**config.mk**
```make
export PLATFORM = ihp-sg13g2
export DESIGN_NAME = multicycle_cpu
export DESIGN_NICKNAME = d
export VERILOG_FILES = /design/src/rtl/cpu_mc_pkg.sv /design/src/rtl/cpu_mc_regfile.sv /design/src/rtl/multicycle_cpu.sv
export SDC_FILE = /design/constraint.sdc
export NUM_CORES = 1
export LEC_CHECK = 0
export ABC_AREA = 1
export BUFFER_PORTS_ARGS = -buffer_cell sg13g2_buf_4
export CAP_MARGIN = 5
export CELL_PAD_IN_SITES_DETAIL_PLACEMENT = 0
export CELL_PAD_IN_SITES_GLOBAL_PLACEMENT = 2
export CORE_ASPECT_RATIO = 0.7
export CORE_MARGIN = 24
export CORE_UTILIZATION = 34
export DETAILED_ROUTE_END_ITERATION = 7
export HOLD_SLACK_MARGIN = 0.06
export PLACE_DENSITY_LB_ADDON = 0.1
export SYNTH_ARGS = -nofsm -noshare
export SYNTH_HDL_FRONTEND = slang
export SYNTH_SLANG_ARGS = --single-unit
```
**constraint.sdc**
```tcl
create_clock -name CLK -period 3.15 [get_ports CLK]
set_clock_uncertainty 0.15 [all_clocks]
set_input_delay 0.63 -clock CLK [delete_from_list [all_inputs] [get_ports CLK]]
set_output_delay 0.63 -clock CLK [all_outputs]
set_load 0.03 [all_outputs]
```
**src/rtl/cpu_mc_pkg.sv**
```systemverilog
// Shared definitions for the multicycle CPU: FSM states, opcodes and
// instruction field positions.
package cpu_mc_pkg;

  typedef enum logic [1:0] {
    ST_FETCH = 2'd0,
    ST_EXEC  = 2'd1,
    ST_MEM   = 2'd2,
    ST_TRAP  = 2'd3
  } state_e;

  typedef enum logic [7:0] {
    OP_LOADI = 8'h00,
    OP_MOV   = 8'h01,
    OP_ADD   = 8'h02,
    OP_SUB   = 8'h03,
    OP_AND   = 8'h04,
    OP_OR    = 8'h05,
    OP_J     = 8'h06,
    OP_BEQ   = 8'h07,
    OP_LWD   = 8'h08,
    OP_LWI   = 8'h09,
    OP_SWD   = 8'h0A,
    OP_SWI   = 8'h0B,
    OP_SLL   = 8'h0C,
    OP_SRL   = 8'h0D,
    OP_SRA   = 8'h0E,
    OP_ROR   = 8'h0F,
    OP_BNE   = 8'h10
  } opcode_e;

  // Bit positions of the four byte-wide instruction fields.
  localparam int FIELD_W = 8;
  localparam int OPC_LSB = 24;
  localparam int DST_LSB = 16;
  localparam int RT_LSB  = 8;
  localparam int RS_LSB  = 0;

  function automatic int reg_idx_w(input int reg_cnt);
    return (reg_cnt > 1) ? $clog2(reg_cnt) : 1;
  endfunction

  function automatic logic op_is_mem(input logic [7:0] op);
    return (op == OP_LWD) || (op == OP_LWI) || (op == OP_SWD) || (op == OP_SWI);
  endfunction

  function automatic logic op_is_load(input logic [7:0] op);
    return (op == OP_LWD) || (op == OP_LWI);
  endfunction

endpackage

```
**src/rtl/cpu_mc_regfile.sv**
```systemverilog
// Register file: two asynchronous read ports, one synchronous write port,
// all registers cleared by the asynchronous active-low reset.
module cpu_mc_regfile
  import cpu_mc_pkg::*;
#(
  parameter  int DATA_W  = 8,
  parameter  int REG_CNT = 8,
  localparam int IDX_W   = reg_idx_w(REG_CNT)
) (
  input  logic              clk_i,
  input  logic              rst_ni,
  input  logic              we_i,
  input  logic [IDX_W-1:0]  waddr_i,
  input  logic [DATA_W-1:0] wdata_i,
  input  logic [IDX_W-1:0]  raddr_a_i,
  output logic [DATA_W-1:0] rdata_a_o,
  input  logic [IDX_W-1:0]  raddr_b_i,
  output logic [DATA_W-1:0] rdata_b_o
);

  logic [DATA_W-1:0] regs_q [REG_CNT];

  always_ff @(posedge clk_i or negedge rst_ni) begin
    if (!rst_ni) begin
      for (int i = 0; i < REG_CNT; i++) begin
        regs_q[i] <= '0;
      end
    end else if (we_i) begin
      regs_q[waddr_i] <= wdata_i;
    end
  end

  assign rdata_a_o = regs_q[raddr_a_i];
  assign rdata_b_o = regs_q[raddr_b_i];

endmodule

```
**src/rtl/multicycle_cpu.sv**
```systemverilog
// Multicycle CPU core: FETCH -> EXEC -> (MEM) -> FETCH, with a TRAP state
// entered on any undefined opcode.
module multicycle_cpu
  import cpu_mc_pkg::*;
#(
  parameter int DATA_W  = 8,
  parameter int REG_CNT = 8
) (
  input  logic              CLK,
  input  logic              RESET,
  output logic [31:0]       INSTR_ADDR,
  output logic              INSTR_READ,
  input  logic [31:0]       INSTR_DATA,
  input  logic              INSTR_BUSYWAIT,
  output logic [DATA_W-1:0] DATA_ADDR,
  output logic [DATA_W-1:0] DATA_WDATA,
  output logic              DATA_READ,
  output logic              DATA_WRITE,
  input  logic [DATA_W-1:0] DATA_RDATA,
  input  logic              DATA_BUSYWAIT,
  output logic              TRAP
);

  localparam int IDX_W = reg_idx_w(REG_CNT);

  state_e            state_q, state_d;
  logic [31:0]       pc_q, pc_d;
  logic [31:0]       ir_q, ir_d;
  logic [DATA_W-1:0] maddr_q, maddr_d;
  logic [DATA_W-1:0] mwdata_q, mwdata_d;

  logic [7:0]        opcode, off8, imm8;
  logic [IDX_W-1:0]  dest_idx, rt_idx, rs_idx;
  logic [DATA_W-1:0] rt_val, rs_val, alu_res, wr_data;
  logic              wr_en, op_legal, op_mem, op_load, op_writes, br_taken;
  logic [31:0]       pc_plus4, br_target;
  logic [31:0]       shamt, rot_amt;
  logic [2*DATA_W-1:0]      rot_full;
  logic signed [DATA_W-1:0] sra_res;
  logic              unused_rt_hi;

  // Instruction field decode
  assign opcode   = ir_q[OPC_LSB +: FIELD_W];
  assign off8     = ir_q[DST_LSB +: FIELD_W];
  assign imm8     = ir_q[RS_LSB  +: FIELD_W];
  assign dest_idx = ir_q[DST_LSB +: IDX_W];
  assign rt_idx   = ir_q[RT_LSB  +: IDX_W];
  assign rs_idx   = ir_q[RS_LSB  +: IDX_W];
  assign unused_rt_hi = ^ir_q[RT_LSB +: FIELD_W];

  assign op_legal  = (opcode <= OP_BNE);
  assign op_mem    = op_is_mem(opcode);
  assign op_load   = op_is_load(opcode);
  assign op_writes = opcode inside {OP_LOADI, OP_MOV, OP_ADD, OP_SUB, OP_AND, OP_OR,
                                    OP_SLL, OP_SRL, OP_SRA, OP_ROR};
  assign br_taken  = (opcode == OP_J)
                   || ((opcode == OP_BEQ) && (rt_val == rs_val))
                   || ((opcode == OP_BNE) && (rt_val != rs_val));

  assign pc_plus4  = pc_q + 32'd4;
  assign br_target = pc_plus4 + {{22{off8[7]}}, off8, 2'b00};

  cpu_mc_regfile #(
    .DATA_W  (DATA_W),
    .REG_CNT (REG_CNT)
  ) u_regfile (
    .clk_i     (CLK),
    .rst_ni    (RESET),
    .we_i      (wr_en),
    .waddr_i   (dest_idx),
    .wdata_i   (wr_data),
    .raddr_a_i (rt_idx),
    .rdata_a_o (rt_val),
    .raddr_b_i (rs_idx),
    .rdata_b_o (rs_val)
  );

  // Arithmetic shift kept in its own signed context so it really sign-fills.
  assign shamt    = 32'(imm8);
  assign rot_amt  = shamt % 32'(DATA_W);
  assign rot_full = {rt_val, rt_val} >> rot_amt;
  assign sra_res  = $signed(rt_val) >>> shamt;

  always_comb begin
    alu_res = '0;
    case (opcode)
      OP_LOADI: alu_res = DATA_W'(imm8);
      OP_MOV:   alu_res = rs_val;
      OP_ADD:   alu_res = rt_val + rs_val;
      OP_SUB:   alu_res = rt_val - rs_val;
      OP_AND:   alu_res = rt_val & rs_val;
      OP_OR:    alu_res = rt_val | rs_val;
      OP_SLL:   alu_res = (shamt >= 32'(DATA_W)) ? '0 : (rt_val << shamt);
      OP_SRL:   alu_res = (shamt >= 32'(DATA_W)) ? '0 : (rt_val >> shamt);
      OP_SRA:   alu_res = $unsigned(sra_res);
      OP_ROR:   alu_res = rot_full[DATA_W-1:0];
      default:  alu_res = '0;
    endcase
  end

  // FSM: state register
  always_ff @(posedge CLK or negedge RESET) begin
    if (!RESET) begin
      state_q <= ST_FETCH;
    end else begin
      state_q <= state_d;
    end
  end

  // FSM: next state
  always_comb begin
    state_d = state_q;
    case (state_q)
      ST_FETCH: if (!INSTR_BUSYWAIT) state_d = ST_EXEC;
      ST_EXEC: begin
        if (!op_legal)   state_d = ST_TRAP;
        else if (op_mem) state_d = ST_MEM;
        else             state_d = ST_FETCH;
      end
      ST_MEM:   if (!DATA_BUSYWAIT) state_d = ST_FETCH;
      ST_TRAP:  state_d = ST_TRAP;
      default:  state_d = ST_FETCH;
    endcase
  end

  // FSM: outputs and register-file write strobe
  always_comb begin
    INSTR_READ = 1'b0;
    DATA_READ  = 1'b0;
    DATA_WRITE = 1'b0;
    TRAP       = 1'b0;
    wr_en      = 1'b0;
    wr_data    = alu_res;
    case (state_q)
      ST_FETCH: INSTR_READ = 1'b1;
      ST_EXEC:  wr_en = op_writes;
      ST_MEM: begin
        DATA_READ  = op_load;
        DATA_WRITE = !op_load;
        if (op_load && !DATA_BUSYWAIT) begin
          wr_en   = 1'b1;
          wr_data = DATA_RDATA;
        end
      end
      ST_TRAP:  TRAP = 1'b1;
      default:  ;
    endcase
  end

  // Datapath registers: memory address/data are captured in EXEC so they stay
  // stable for however long the data memory stalls.
  always_comb begin
    ir_d     = ir_q;
    pc_d     = pc_q;
    maddr_d  = maddr_q;
    mwdata_d = mwdata_q;
    case (state_q)
      ST_FETCH: if (!INSTR_BUSYWAIT) ir_d = INSTR_DATA;
      ST_EXEC: begin
        maddr_d  = ((opcode == OP_LWD) || (opcode == OP_SWD)) ? rs_val : DATA_W'(imm8);
        mwdata_d = rt_val;
        if (op_legal && !op_mem) pc_d = br_taken ? br_target : pc_plus4;
      end
      ST_MEM:   if (!DATA_BUSYWAIT) pc_d = pc_plus4;
      default:  ;
    endcase
  end

  always_ff @(posedge CLK or negedge RESET) begin
    if (!RESET) begin
      pc_q     <= '0;
      ir_q     <= '0;
      maddr_q  <= '0;
      mwdata_q <= '0;
    end else begin
      pc_q     <= pc_d;
      ir_q     <= ir_d;
      maddr_q  <= maddr_d;
      mwdata_q <= mwdata_d;
    end
  end

  assign INSTR_ADDR = pc_q;
  assign DATA_ADDR  = maddr_q;
  assign DATA_WDATA = mwdata_q;

endmodule

```
==> impl_metrics.env, run 1 <==
export IMPL_cts_sinks=139
export IMPL_synth_cell_types=30
export IMPL_synth_cells=1463
export IMPL_min_period_ns=3.16
export IMPL_io_buffer_count=88
export IMPL_synth_top_area_frac=0.377
export IMPL_dieWidth_um=324
export IMPL_finish_instance_area_sq_mm=0.0222
export IMPL_rsz0062_at_grt="true"
export IMPL_dieArea_sq_mm=0.0779
export IMPL_layout_drive_gt1_share=0.133
export IMPL_synth_simple_area_share=0.253
export IMPL_dp_hpwl_mm=39.0
export IMPL_postPlaceCellArea_sq_mm=0.0201
export IMPL_vias=10400
export IMPL_leakage_nw=1950
export IMPL_drt_initial_drc_count=532
export IMPL_synth_seq_area_share=0.377
export IMPL_synth_comb_area_leader="simple AND/OR/NAND/NOR gates"
export IMPL_cts_buffers=49
export IMPL_yosysWarnings=1
export IMPL_nWellTaps=0
export IMPL_cts_max_level=5
export IMPL_setup_viol=1
export IMPL_hold_path_class="flop to flop"
export IMPL_crit_fanout=3
export IMPL_globalplace_congestion=0.489
export IMPL_max_cap_violations=0
export IMPL_grt_overflow=0
export IMPL_synth_top_cell_by_area="dfrbpq_1"
export IMPL_powerDensity_mw_per_mm2=229
export IMPL_cts_root_buffer="buf_8"
export IMPL_synth_area_top_cells="dfrbpq_1 (38%), o21ai_1 (9.7%), a21oi_1 (9.6%), nand2_1 (8.9%), nor2_1 (6.2%)"
export IMPL_violations="fanout limit, setup timing"
export IMPL_critPathSlowestCell="dfrbpq_2"
export IMPL_ys_seq_elements=139
export IMPL_whs_ns=0.139
export IMPL_netlist_area_sq_mm=0.0181
export IMPL_track_usage=0.0811
export IMPL_slowest_delay_ns=0.19
export IMPL_drc=0
export IMPL_final_period_utilization=1.00
export IMPL_vias_per_cell=5.92
export IMPL_drv_fanout=1
export IMPL_postCtsHoldBufs=0
export IMPL_grt_pass1_vias=11000
export IMPL_critPathLaunchType="flop"
export IMPL_hold_viol_final=0
export IMPL_tritoncts="done"
export IMPL_nNetsFinal=1795
export IMPL_synth_avg_cell_area_sq_um=12.3
export IMPL_io_pins=96
export IMPL_synthMuxAreaShare=0.0100
export IMPL_slew_viol_final=0
export IMPL_tightestPinTransition_ns=0.648
export IMPL_cp_end_kind="flop"
export IMPL_antenna_found_initial=0
export IMPL_clk_latency_ns=0.38
export IMPL_critPathArrivalTime_ns=3.26
export IMPL_core_sq_mm=0.0520
export IMPL_cts_clk_slew_worst_paths_ns=0.03
export IMPL_grt_pass1_wl_mm=73.5
export IMPL_final_common_cell="nand2_1"
export IMPL_die_y_um=241
export IMPL_synth_compound_area_frac=0.222
export IMPL_fmax_ghz=0.317
export IMPL_status="complete, but fails checks"
export IMPL_setup_worst_path_class="flop to flop"
export IMPL_synth_xor_area_frac=0.0522
export IMPL_drt_wl_total_mm=48.3
export IMPL_area_delta_synth_final_pct=22.9
export IMPL_crit_top_cell="nand2_2"
export IMPL_vdd_ir_drop_max_v=0.0105
export IMPL_grt_max_degree=17
export IMPL_setup_ws_ns=-0.00574
export IMPL_wl_per_cell_um=27.4
export IMPL_drtPass1Iterations=4
export IMPL_start_util=0.348
export IMPL_clk_path_buf_depth=3
export IMPL_ant_nets=0
export IMPL_n_antenna_cell=0
export IMPL_required_ns=3.25
export IMPL_slew_headroom=0.742
export IMPL_layout_common_cells="nand2_1 (199), buf_1 (197), o21ai_1 (193), a21oi_1 (190), inv_1 (187)"
export IMPL_rows=50
[worst max-delay path: cells and delay by family (launching register included)]
| kind | cells | cell delay (ns) |
|---|---|---|
| xor+xnor | 2 | 0.24 |
| simple gates | 31 | 2.39 |
| buf+inv | 1 | 0.07 |
| flops | 1 | 0.19 |
[flip-flops by register name, summed over array words and instances (netlist names)]
name,flops
u_regfile.regs_q,64
DATA_ADDR,8
ir_q,27
INSTR_ADDR,30
DATA_WDATA,8
state_q,2
[cell families (layout without fill, tap and decap cells)]
family	after synthesis	count (layout)
compound gates	428	428
mux	10	10
buf+inv	253	549
other cells	1	2
xor+xnor	65	65
flops	139	139
simple gates	567	567
[cell type report]
cell class	instances	area [sq um]
Inverter	180	987
Clock buffer	49	1500
Tie cell	2	14.5
Fill cell	3416	29800
Sequential cell	139	6810
Multi-Input combinational cell	1070	9870
Timing Repair Buffer	309	2950
Clock inverter	11	59.9
[through the flow]
| step | setup slack, ns | std cells | utilization | TNS (ns) | total power, W |
|---|---|---|---|---|---|
| 2_1_floorplan | 0.00998 | 1464 | - | 0 | 0.00270 |
| 3_3_place_gp | -0.0211 | 1662 | 0.388 | -0.0211 | 0.00289 |
| 3_5_place_dp | -0.0311 | 1662 | 0.388 | -0.0325 | 0.00288 |
| 4_1_cts | -0.0721 | 1740 | 0.421 | -0.113 | 0.00510 |
| 5_1_grt | -0.383 | 1760 | 0.427 | -1.57 | 0.00527 |
| 6_report | -0.00574 | 1760 | 0.427 | -0.00574 | 0.00509 |
[metal layers]
metal,GRT usage,wire length (um)
Metal5,0.000221,66
Metal4,0.00163,1030
Metal3,0.160,25700
Metal2,0.162,21500
[cell usage after synthesis]
library cell	count
dfrbpq_1	139
xor2_1	15
buf_2	3
buf_4	1
nor2_2	11
and3_1	3
nand4_1	10
nand2_1	222
xnor2_1	50
buf_8	1
o21ai_1	193
mux2_1	10
nand2b_1	21
a22oi_1	25
nor2_1	154
a221oi_1	9
inv_2	1
nand2_2	14
nor3_2	1
nor2b_1	10
buf_1	68
a21oi_1	192
a21o_1	9
and2_1	4
nand3b_1	6
nor3_1	23
inv_1	179
nand3_1	83
nor4_1	5
tielo	1
[power breakdown]
group          internal, W  switching [W]
logic             0.000161       0.000314
clock network      0.00152       0.000690
registers          0.00239      0.0000119
total              0.00407        0.00102
[final timing paths]
path | startpoint | end | slack [ns] | depth (start not counted)
worst max-delay path | INSTR_ADDR[2]$_DFFE_PN0P_ | INSTR_ADDR[31]$_DFFE_PN0P_ | -0.006 | 34
worst min-delay path | u_regfile.regs_q[33]$_DFFE_PN0P_ | u_regfile.regs_q[33]$_DFFE_PN0P_ | 0.14 | 2
max in group asynchronous | RESET | u_regfile.regs_q[54]$_DFFE_PN0P_ | 1.75 | 4
worst min register to register | u_regfile.regs_q[33]$_DFFE_PN0P_ | u_regfile.regs_q[33]$_DFFE_PN0P_ | 0.14 | 2
min in group asynchronous | RESET | u_regfile.regs_q[7]$_DFFE_PN0P_ | 0.35 | 1
worst max register to register | INSTR_ADDR[2]$_DFFE_PN0P_ | INSTR_ADDR[31]$_DFFE_PN0P_ | -0.006 | 34
[timing repair]
action | in CTS | in global routing
pin swaps | 4 | 19
setup buffers | 18 | 29
setup endpoints to repair | 3 | 52
endpoints found under the hold margin | 0 | 0
resized for setup | 8 | 53
Power figures use the tool's default switching activity.
==> run 2, diff against run 1 <==
- PLACE_DENSITY: default -> 0.86
- PLACE_DENSITY_LB_ADDON: 0.1 -> default
- TNS_END_PERCENT: default -> 30
- clock period: 3.15 -> 2.8 ns (I/O delays scaled with it)
==> run 2 against run 1 <==
The run still ends with fanout limit, setup timing unresolved. Via count increased by 9.2%. Sequential power up 12%. Clock power is 12% higher. Critical path depth up 2.
==> impl_metrics.env, run 2 (synthesis results as in run 1) <==
export IMPL_status="complete, but fails checks"
export IMPL_fin_util=0.462
export IMPL_nWellTaps=0
export IMPL_dpl_worst_slack_ns=-0.330
export IMPL_start_util=0.348
export IMPL_min_period_ns=3.21
export IMPL_grt_max_degree=17
export IMPL_whs_ns=0.136
export IMPL_rows=50
export IMPL_critPathLaunchType="flop"
export IMPL_powerDensity_mw_per_mm2=243
export IMPL_crit_top_cell="nand2_2"
export IMPL_setup_ws_ns=-0.408
export IMPL_dr_wl_metal3_mm=26.9
export IMPL_leakage_nw=1870
export IMPL_tightestPinTransition_ns=0.508
export IMPL_crit_buf_inv=3
export IMPL_pwr_share_seq=0.464
export IMPL_vias_per_cell=5.81
export IMPL_grt_overflow=0
export IMPL_grt_pass1_wl_mm=78.1
export IMPL_swShare=0.203
export IMPL_clk_path_buf_depth=3
export IMPL_cts_max_level=5
export IMPL_layout_common_cells="buf_1 (357), nand2_1 (195), o21ai_1 (193), a21oi_1 (187), inv_1 (186)"
export IMPL_die_y_um=241
export IMPL_largest_register="u_regfile.regs_q"
export IMPL_dp_hpwl_mm=41.0
export IMPL_wl_per_cell_um=26.5
export IMPL_globalplace_congestion=0.502
export IMPL_drc=0
export IMPL_grt_pass1_vias=11600
export IMPL_tns_ns=-3.16
export IMPL_postPlaceCellArea_sq_mm=0.0216
export IMPL_cts_buffers=49
export IMPL_largest_reg_flops=64
export IMPL_cp_end_kind="flop"
export IMPL_io_buffer_count=88
export IMPL_drt_wl_total_mm=51.8
export IMPL_p_switching_w=0.00118
export IMPL_antenna_found_initial=0
export IMPL_core_sq_mm=0.0520
export IMPL_setup_worst_path_class="flop to flop"
export IMPL_area_delta_synth_final_pct=32.8
export IMPL_track_usage=0.0854
export IMPL_layout_drive_gt1_share=0.143
export IMPL_n_antenna_cell=0
export IMPL_slew_viol_final=0
export IMPL_slew_headroom=0.797
export IMPL_max_cap_violations=0
export IMPL_wirelength_metal2_mm=23.7
export IMPL_dieArea_sq_mm=0.0779
export IMPL_drt_initial_drc_count=548
export IMPL_violations="fanout limit, setup timing"
export IMPL_pwr_share_comb=0.112
export IMPL_io_pins=96
export IMPL_critPathArrivalTime_ns=3.32
export IMPL_critPathSlowestCell="dfrbpq_2"
export IMPL_required_ns=2.91
export IMPL_tritoncts="done"
export IMPL_drv_fanout=1
export IMPL_crit_fanout=3
export IMPL_final_period_utilization=1.15
export IMPL_metal4_length_mm=1.11
export IMPL_hold_path_class="flop to flop"
export IMPL_hold_viol_final=0
export IMPL_cts_clk_slew_worst_paths_ns=0.03
export IMPL_drtPass1Iterations=5
export IMPL_setup_viol=12
export IMPL_final_common_cell="buf_1"
export IMPL_finish_instance_area_sq_mm=0.0240
export IMPL_fmax_ghz=0.312
export IMPL_cp_top_family="simple AND/OR/NAND/NOR gates"
export IMPL_power_frac_clock=0.424
export IMPL_p_int_w=0.00465
export IMPL_slowest_delay_ns=0.19
export IMPL_clk_latency_ns=0.38
export IMPL_vdd_ir_drop_max_v=0.00452
export IMPL_ant_nets=0
export IMPL_cts_root_buffer="buf_8"
export IMPL_rsz0062_at_grt="true"
export IMPL_vias=11400
export IMPL_dieWidth_um=324
export IMPL_nNetsFinal=1993
export IMPL_cts_sinks=139
run 2: changes by cell type in the layout (fill, tap and decap cells not counted), sizes merged:
cell  change
buf     +198
run 2: final cells by class:
cell class / instances / area (sq um)
clock buffers: 49 / 1500
clock inverters: 11 / 59.9
fillers: 3272 / 28000
inverters: 180 / 989
multi-input cells: 1070 / 9900
flip-flops and latches: 139 / 6810
tie cells: 2 / 14.5
repair buffers: 507 / 4710
run 2: worst reg2reg max path: cells and delay by family (launching register included):
family	cells	stage delay, ns
AND/OR/NAND/NOR	29	2.09
AO/OA/AOI/OAI	2	0.11
buffers and inverters	3	0.27
XOR/XNOR	2	0.28
flip-flops	1	0.19
run 2: final timing paths:
path / endpoint / start / depth (start not counted) / slack [ns]
worst max-delay path: INSTR_ADDR[30]$_DFFE_PN0P_ / INSTR_ADDR[2]$_DFFE_PN0P_ / 36 / -0.41
worst min-delay path: u_regfile.regs_q[33]$_DFFE_PN0P_ / u_regfile.regs_q[33]$_DFFE_PN0P_ / 2 / 0.14
worst min register to register: u_regfile.regs_q[33]$_DFFE_PN0P_ / u_regfile.regs_q[33]$_DFFE_PN0P_ / 2 / 0.14
min in group asynchronous: u_regfile.regs_q[10]$_DFFE_PN0P_ / RESET / 2 / 0.47
max in group asynchronous: u_regfile.regs_q[15]$_DFFE_PN0P_ / RESET / 4 / 1.48
worst max register to register: INSTR_ADDR[30]$_DFFE_PN0P_ / INSTR_ADDR[2]$_DFFE_PN0P_ / 36 / -0.41
run 2: timing repair:
action                     in CTS  in global routing
pin swaps                       6                 19
resized for setup               8                 67
setup endpoints to repair      10                 86
hold buffers                    0                  0
setup buffers                  29                 74
gates cloned                    0                  0
run 2: stage by stage:
step                      total power, W  cells
after floorplan                  0.00304   1464
after global placement           0.00333   1820
after detailed placement         0.00333   1820
after CTS                        0.00582   1909
after global routing             0.00603   1958
final                            0.00584   1958
run 2: power by group through the flow:
stage | Combinational [W] | Clock [W] | Sequential (W)
floorplan | 0.000319 | 0 | 0.00272
global placement | 0.000598 | 0 | 0.00273
detailed placement | 0.000606 | 0 | 0.00273
CTS | 0.000615 | 0.00250 | 0.00271
global route | 0.000715 | 0.00260 | 0.00271
finish | 0.000652 | 0.00248 | 0.00271
run 2: routing by layer:
metal / track usage / part of all wire / up-vias
Metal4: 0.000708 / 0.021 / 12
Metal1: - / - / 5931
Metal3: 0.166 / 0.52 / 250
Metal2: 0.175 / 0.46 / 5183
Metal5: 0.000265 / 0.0031 / -
==> run 3, diff against run 2 <==
- PLACE_DENSITY: 0.86 -> 0.87
==> run 3 against run 2 <==
Critical path depth fell by 1. Wire length fell by 2.5%. Fmax rose by 3.4%. Core utilization fell by 0.27 points. Global-route usage fell by 0.23 points. The run still ends with fanout limit, setup timing unresolved. Via count fell by 0.11%. Count of clock-buffer cells in the layout did not move. Critical endpoint unchanged. Final cell count fell by 0.87%. Combinational power fell by 0.6%. Clock power barely moved. Final area fell by 0.59%. Power fell by 0.18%.
==> impl_metrics.env, run 3 (synthesis results as in run 1) <==
export IMPL_start_util=0.348
export IMPL_largest_reg_flops=64
export IMPL_grt_max_degree=17
export IMPL_nNetsFinal=1976
export IMPL_drt_wl_total_mm=50.5
export IMPL_powerDensity_mw_per_mm2=244
export IMPL_ant_nets=0
export IMPL_whs_ns=0.141
export IMPL_io_pins=96
export IMPL_largest_register="u_regfile.regs_q"
export IMPL_die_y_um=241
export IMPL_io_buffer_count=88
export IMPL_wirelength_metal2_mm=22.5
export IMPL_grt_pass1_vias=11400
export IMPL_hold_path_class="flop to flop"
export IMPL_clk_path_buf_depth=3
export IMPL_rows=50
export IMPL_vdd_ir_drop_max_v=0.00710
export IMPL_dp_hpwl_mm=40.9
export IMPL_swShare=0.201
export IMPL_status="complete, but fails checks"
export IMPL_required_ns=2.90
export IMPL_area_delta_synth_final_pct=32.0
export IMPL_crit_start="INSTR_ADDR[2]$_DFFE_PN0P_"
export IMPL_cts_sinks=139
export IMPL_critPathLaunchType="flop"
export IMPL_n_antenna_cell=0
export IMPL_min_period_ns=3.10
export IMPL_drv_fanout=1
export IMPL_tightestPinTransition_ns=0.497
export IMPL_wl_per_cell_um=26.0
export IMPL_power_frac_clock=0.424
export IMPL_max_cap_violations=0
export IMPL_tritoncts="done"
export IMPL_p_int_w=0.00465
export IMPL_setup_viol=7
export IMPL_critPathSlowestCell="dfrbpq_2"
export IMPL_grt_overflow=0
export IMPL_slew_headroom=0.802
export IMPL_antenna_found_initial=0
export IMPL_vias_per_cell=5.85
export IMPL_leakage_nw=1880
export IMPL_hold_viol_final=0
export IMPL_layout_common_cells="buf_1 (344), nand2_1 (193), o21ai_1 (193), a21oi_1 (189), inv_1 (187)"
export IMPL_drc=0
export IMPL_final_period_utilization=1.11
export IMPL_drtPass1Iterations=5
export IMPL_globalplace_congestion=0.499
export IMPL_cts_clk_slew_worst_paths_ns=0.03
export IMPL_fmax_ghz=0.322
export IMPL_grt_pass1_wl_mm=75.5
export IMPL_crit_fanout=3
export IMPL_r2r_end="INSTR_ADDR[30]$_DFFE_PN0P_"
export IMPL_pwr_share_comb=0.111
export IMPL_rr_worst_depth=35
export IMPL_postPlaceCellArea_sq_mm=0.0217
export IMPL_violations="fanout limit, setup timing"
export IMPL_final_common_cell="buf_1"
export IMPL_metal4_length_mm=1.46
export IMPL_dieWidth_um=324
export IMPL_core_sq_mm=0.0520
export IMPL_dieArea_sq_mm=0.0779
export IMPL_rr_startpoint="INSTR_ADDR[2]$_DFFE_PN0P_"
export IMPL_dr_wl_metal3_mm=26.5
export IMPL_cts_root_buffer="buf_8"
export IMPL_nWellTaps=0
export IMPL_clk_latency_ns=0.38
export IMPL_layout_drive_gt1_share=0.142
export IMPL_drt_initial_drc_count=536
export IMPL_pwr_share_seq=0.465
export IMPL_cts_max_level=5
export IMPL_cts_buffers=49
export IMPL_p_switching_w=0.00117
export IMPL_slowest_delay_ns=0.19
export IMPL_fin_util=0.459
export IMPL_rsz0062_at_grt="true"
export IMPL_power_total_w=0.00583
export IMPL_rrSetupSlack_ns=-0.30
export IMPL_cp_end_kind="flop"
export IMPL_setup_ws_ns=-0.303
export IMPL_vias=11400
export IMPL_finish_instance_area_sq_mm=0.0239
export IMPL_slew_viol_final=0
export IMPL_setup_worst_path_class="flop to flop"
export IMPL_crit_end="INSTR_ADDR[30]$_DFFE_PN0P_"
export IMPL_track_usage=0.0831
export IMPL_critPathArrivalTime_ns=3.21
export IMPL_crit_top_cell="nand2_2"
==> run 3: changes by cell type in the layout (fill, tap and decap cells not counted), moves of 2 or more <==
cell	before	now
buf_1	357	344
a21oi_2	5	3
buf_2	35	32
a21oi_1	187	189
nand2_2	41	43
nand2_1	195	193
==> run 3: layout make-up <==
type,instances,area (sq um)
clock inverters,11,59.9
repair buffers,490,4570
tie cells,2,14.5
fillers,3257,28100
flip-flops and latches,139,6810
multi-input cells,1070,9900
inverters,180,987
clock buffers,49,1500
==> run 3: critical path: cells and delay by family, from the launching register on <==
family,cells,cell delay [ns]
and+or+nand+nor,29,2.16
AOI/OAI and AO/OA,2,0.11
buffers and inverters,2,0.15
DFF,1,0.19
xor gates and xnor gates,2,0.26
==> run 3: worst min-delay path by stage <==
stage                                                   to  slack, ns                             start  cells after the start
after global routing      u_regfile.regs_q[34]$_DFFE_PN0P_       0.15  u_regfile.regs_q[34]$_DFFE_PN0P_                      2
after detailed placement  u_regfile.regs_q[35]$_DFFE_PN0P_       0.13  u_regfile.regs_q[35]$_DFFE_PN0P_                      2
after global placement    u_regfile.regs_q[34]$_DFFE_PN0P_       0.13  u_regfile.regs_q[34]$_DFFE_PN0P_                      2
after floorplan           u_regfile.regs_q[24]$_DFFE_PN0P_       0.12  u_regfile.regs_q[24]$_DFFE_PN0P_                      2
final                     u_regfile.regs_q[35]$_DFFE_PN0P_       0.14  u_regfile.regs_q[35]$_DFFE_PN0P_                      2
after CTS                 u_regfile.regs_q[32]$_DFFE_PN0P_       0.14  u_regfile.regs_q[32]$_DFFE_PN0P_                      2
==> run 3: repair_timing <==
action,in CTS,in global routing
endpoints found under the setup margin,8,78
hold buffers,0,0
pin swaps,6,37
gates resized for setup,3,70
setup buffers,20,44
==> run 3: power groups by stage <==
| stage | clock, W | sequential (W) | combinational (W) |
|---|---|---|---|
| 2_1_floorplan | 0 | 0.00272 | 0.000319 |
| 3_3_place_gp | 0 | 0.00273 | 0.000606 |
| 3_5_place_dp | 0 | 0.00273 | 0.000613 |
| 4_1_cts | 0.00249 | 0.00271 | 0.000620 |
| 5_1_grt | 0.00259 | 0.00271 | 0.000708 |
| 6_report | 0.00247 | 0.00271 | 0.000648 |
==> run 3: layer usage <==
metal / vias to the layer above / part of all wire / global-route usage
Metal1: 5886 / - / -
Metal2: 5208 / 0.44 / 0.168
Metal3: 259 / 0.52 / 0.163
Metal4: 10 / 0.029 / 0.0000545
Metal5: - / 0.0030 / 0.000662
==> run 3: stage by stage <==
| step | TNS, ns | std cells | worst slack, ns |
|---|---|---|---|
| after floorplan | -1.22 | 1464 | -0.340 |
| after global placement | -1.05 | 1835 | -0.276 |
| after detailed placement | -1.18 | 1835 | -0.276 |
| after CTS | -1.22 | 1915 | -0.251 |
| after global routing | -5.17 | 1941 | -0.648 |
| final | -1.51 | 1941 | -0.303 |
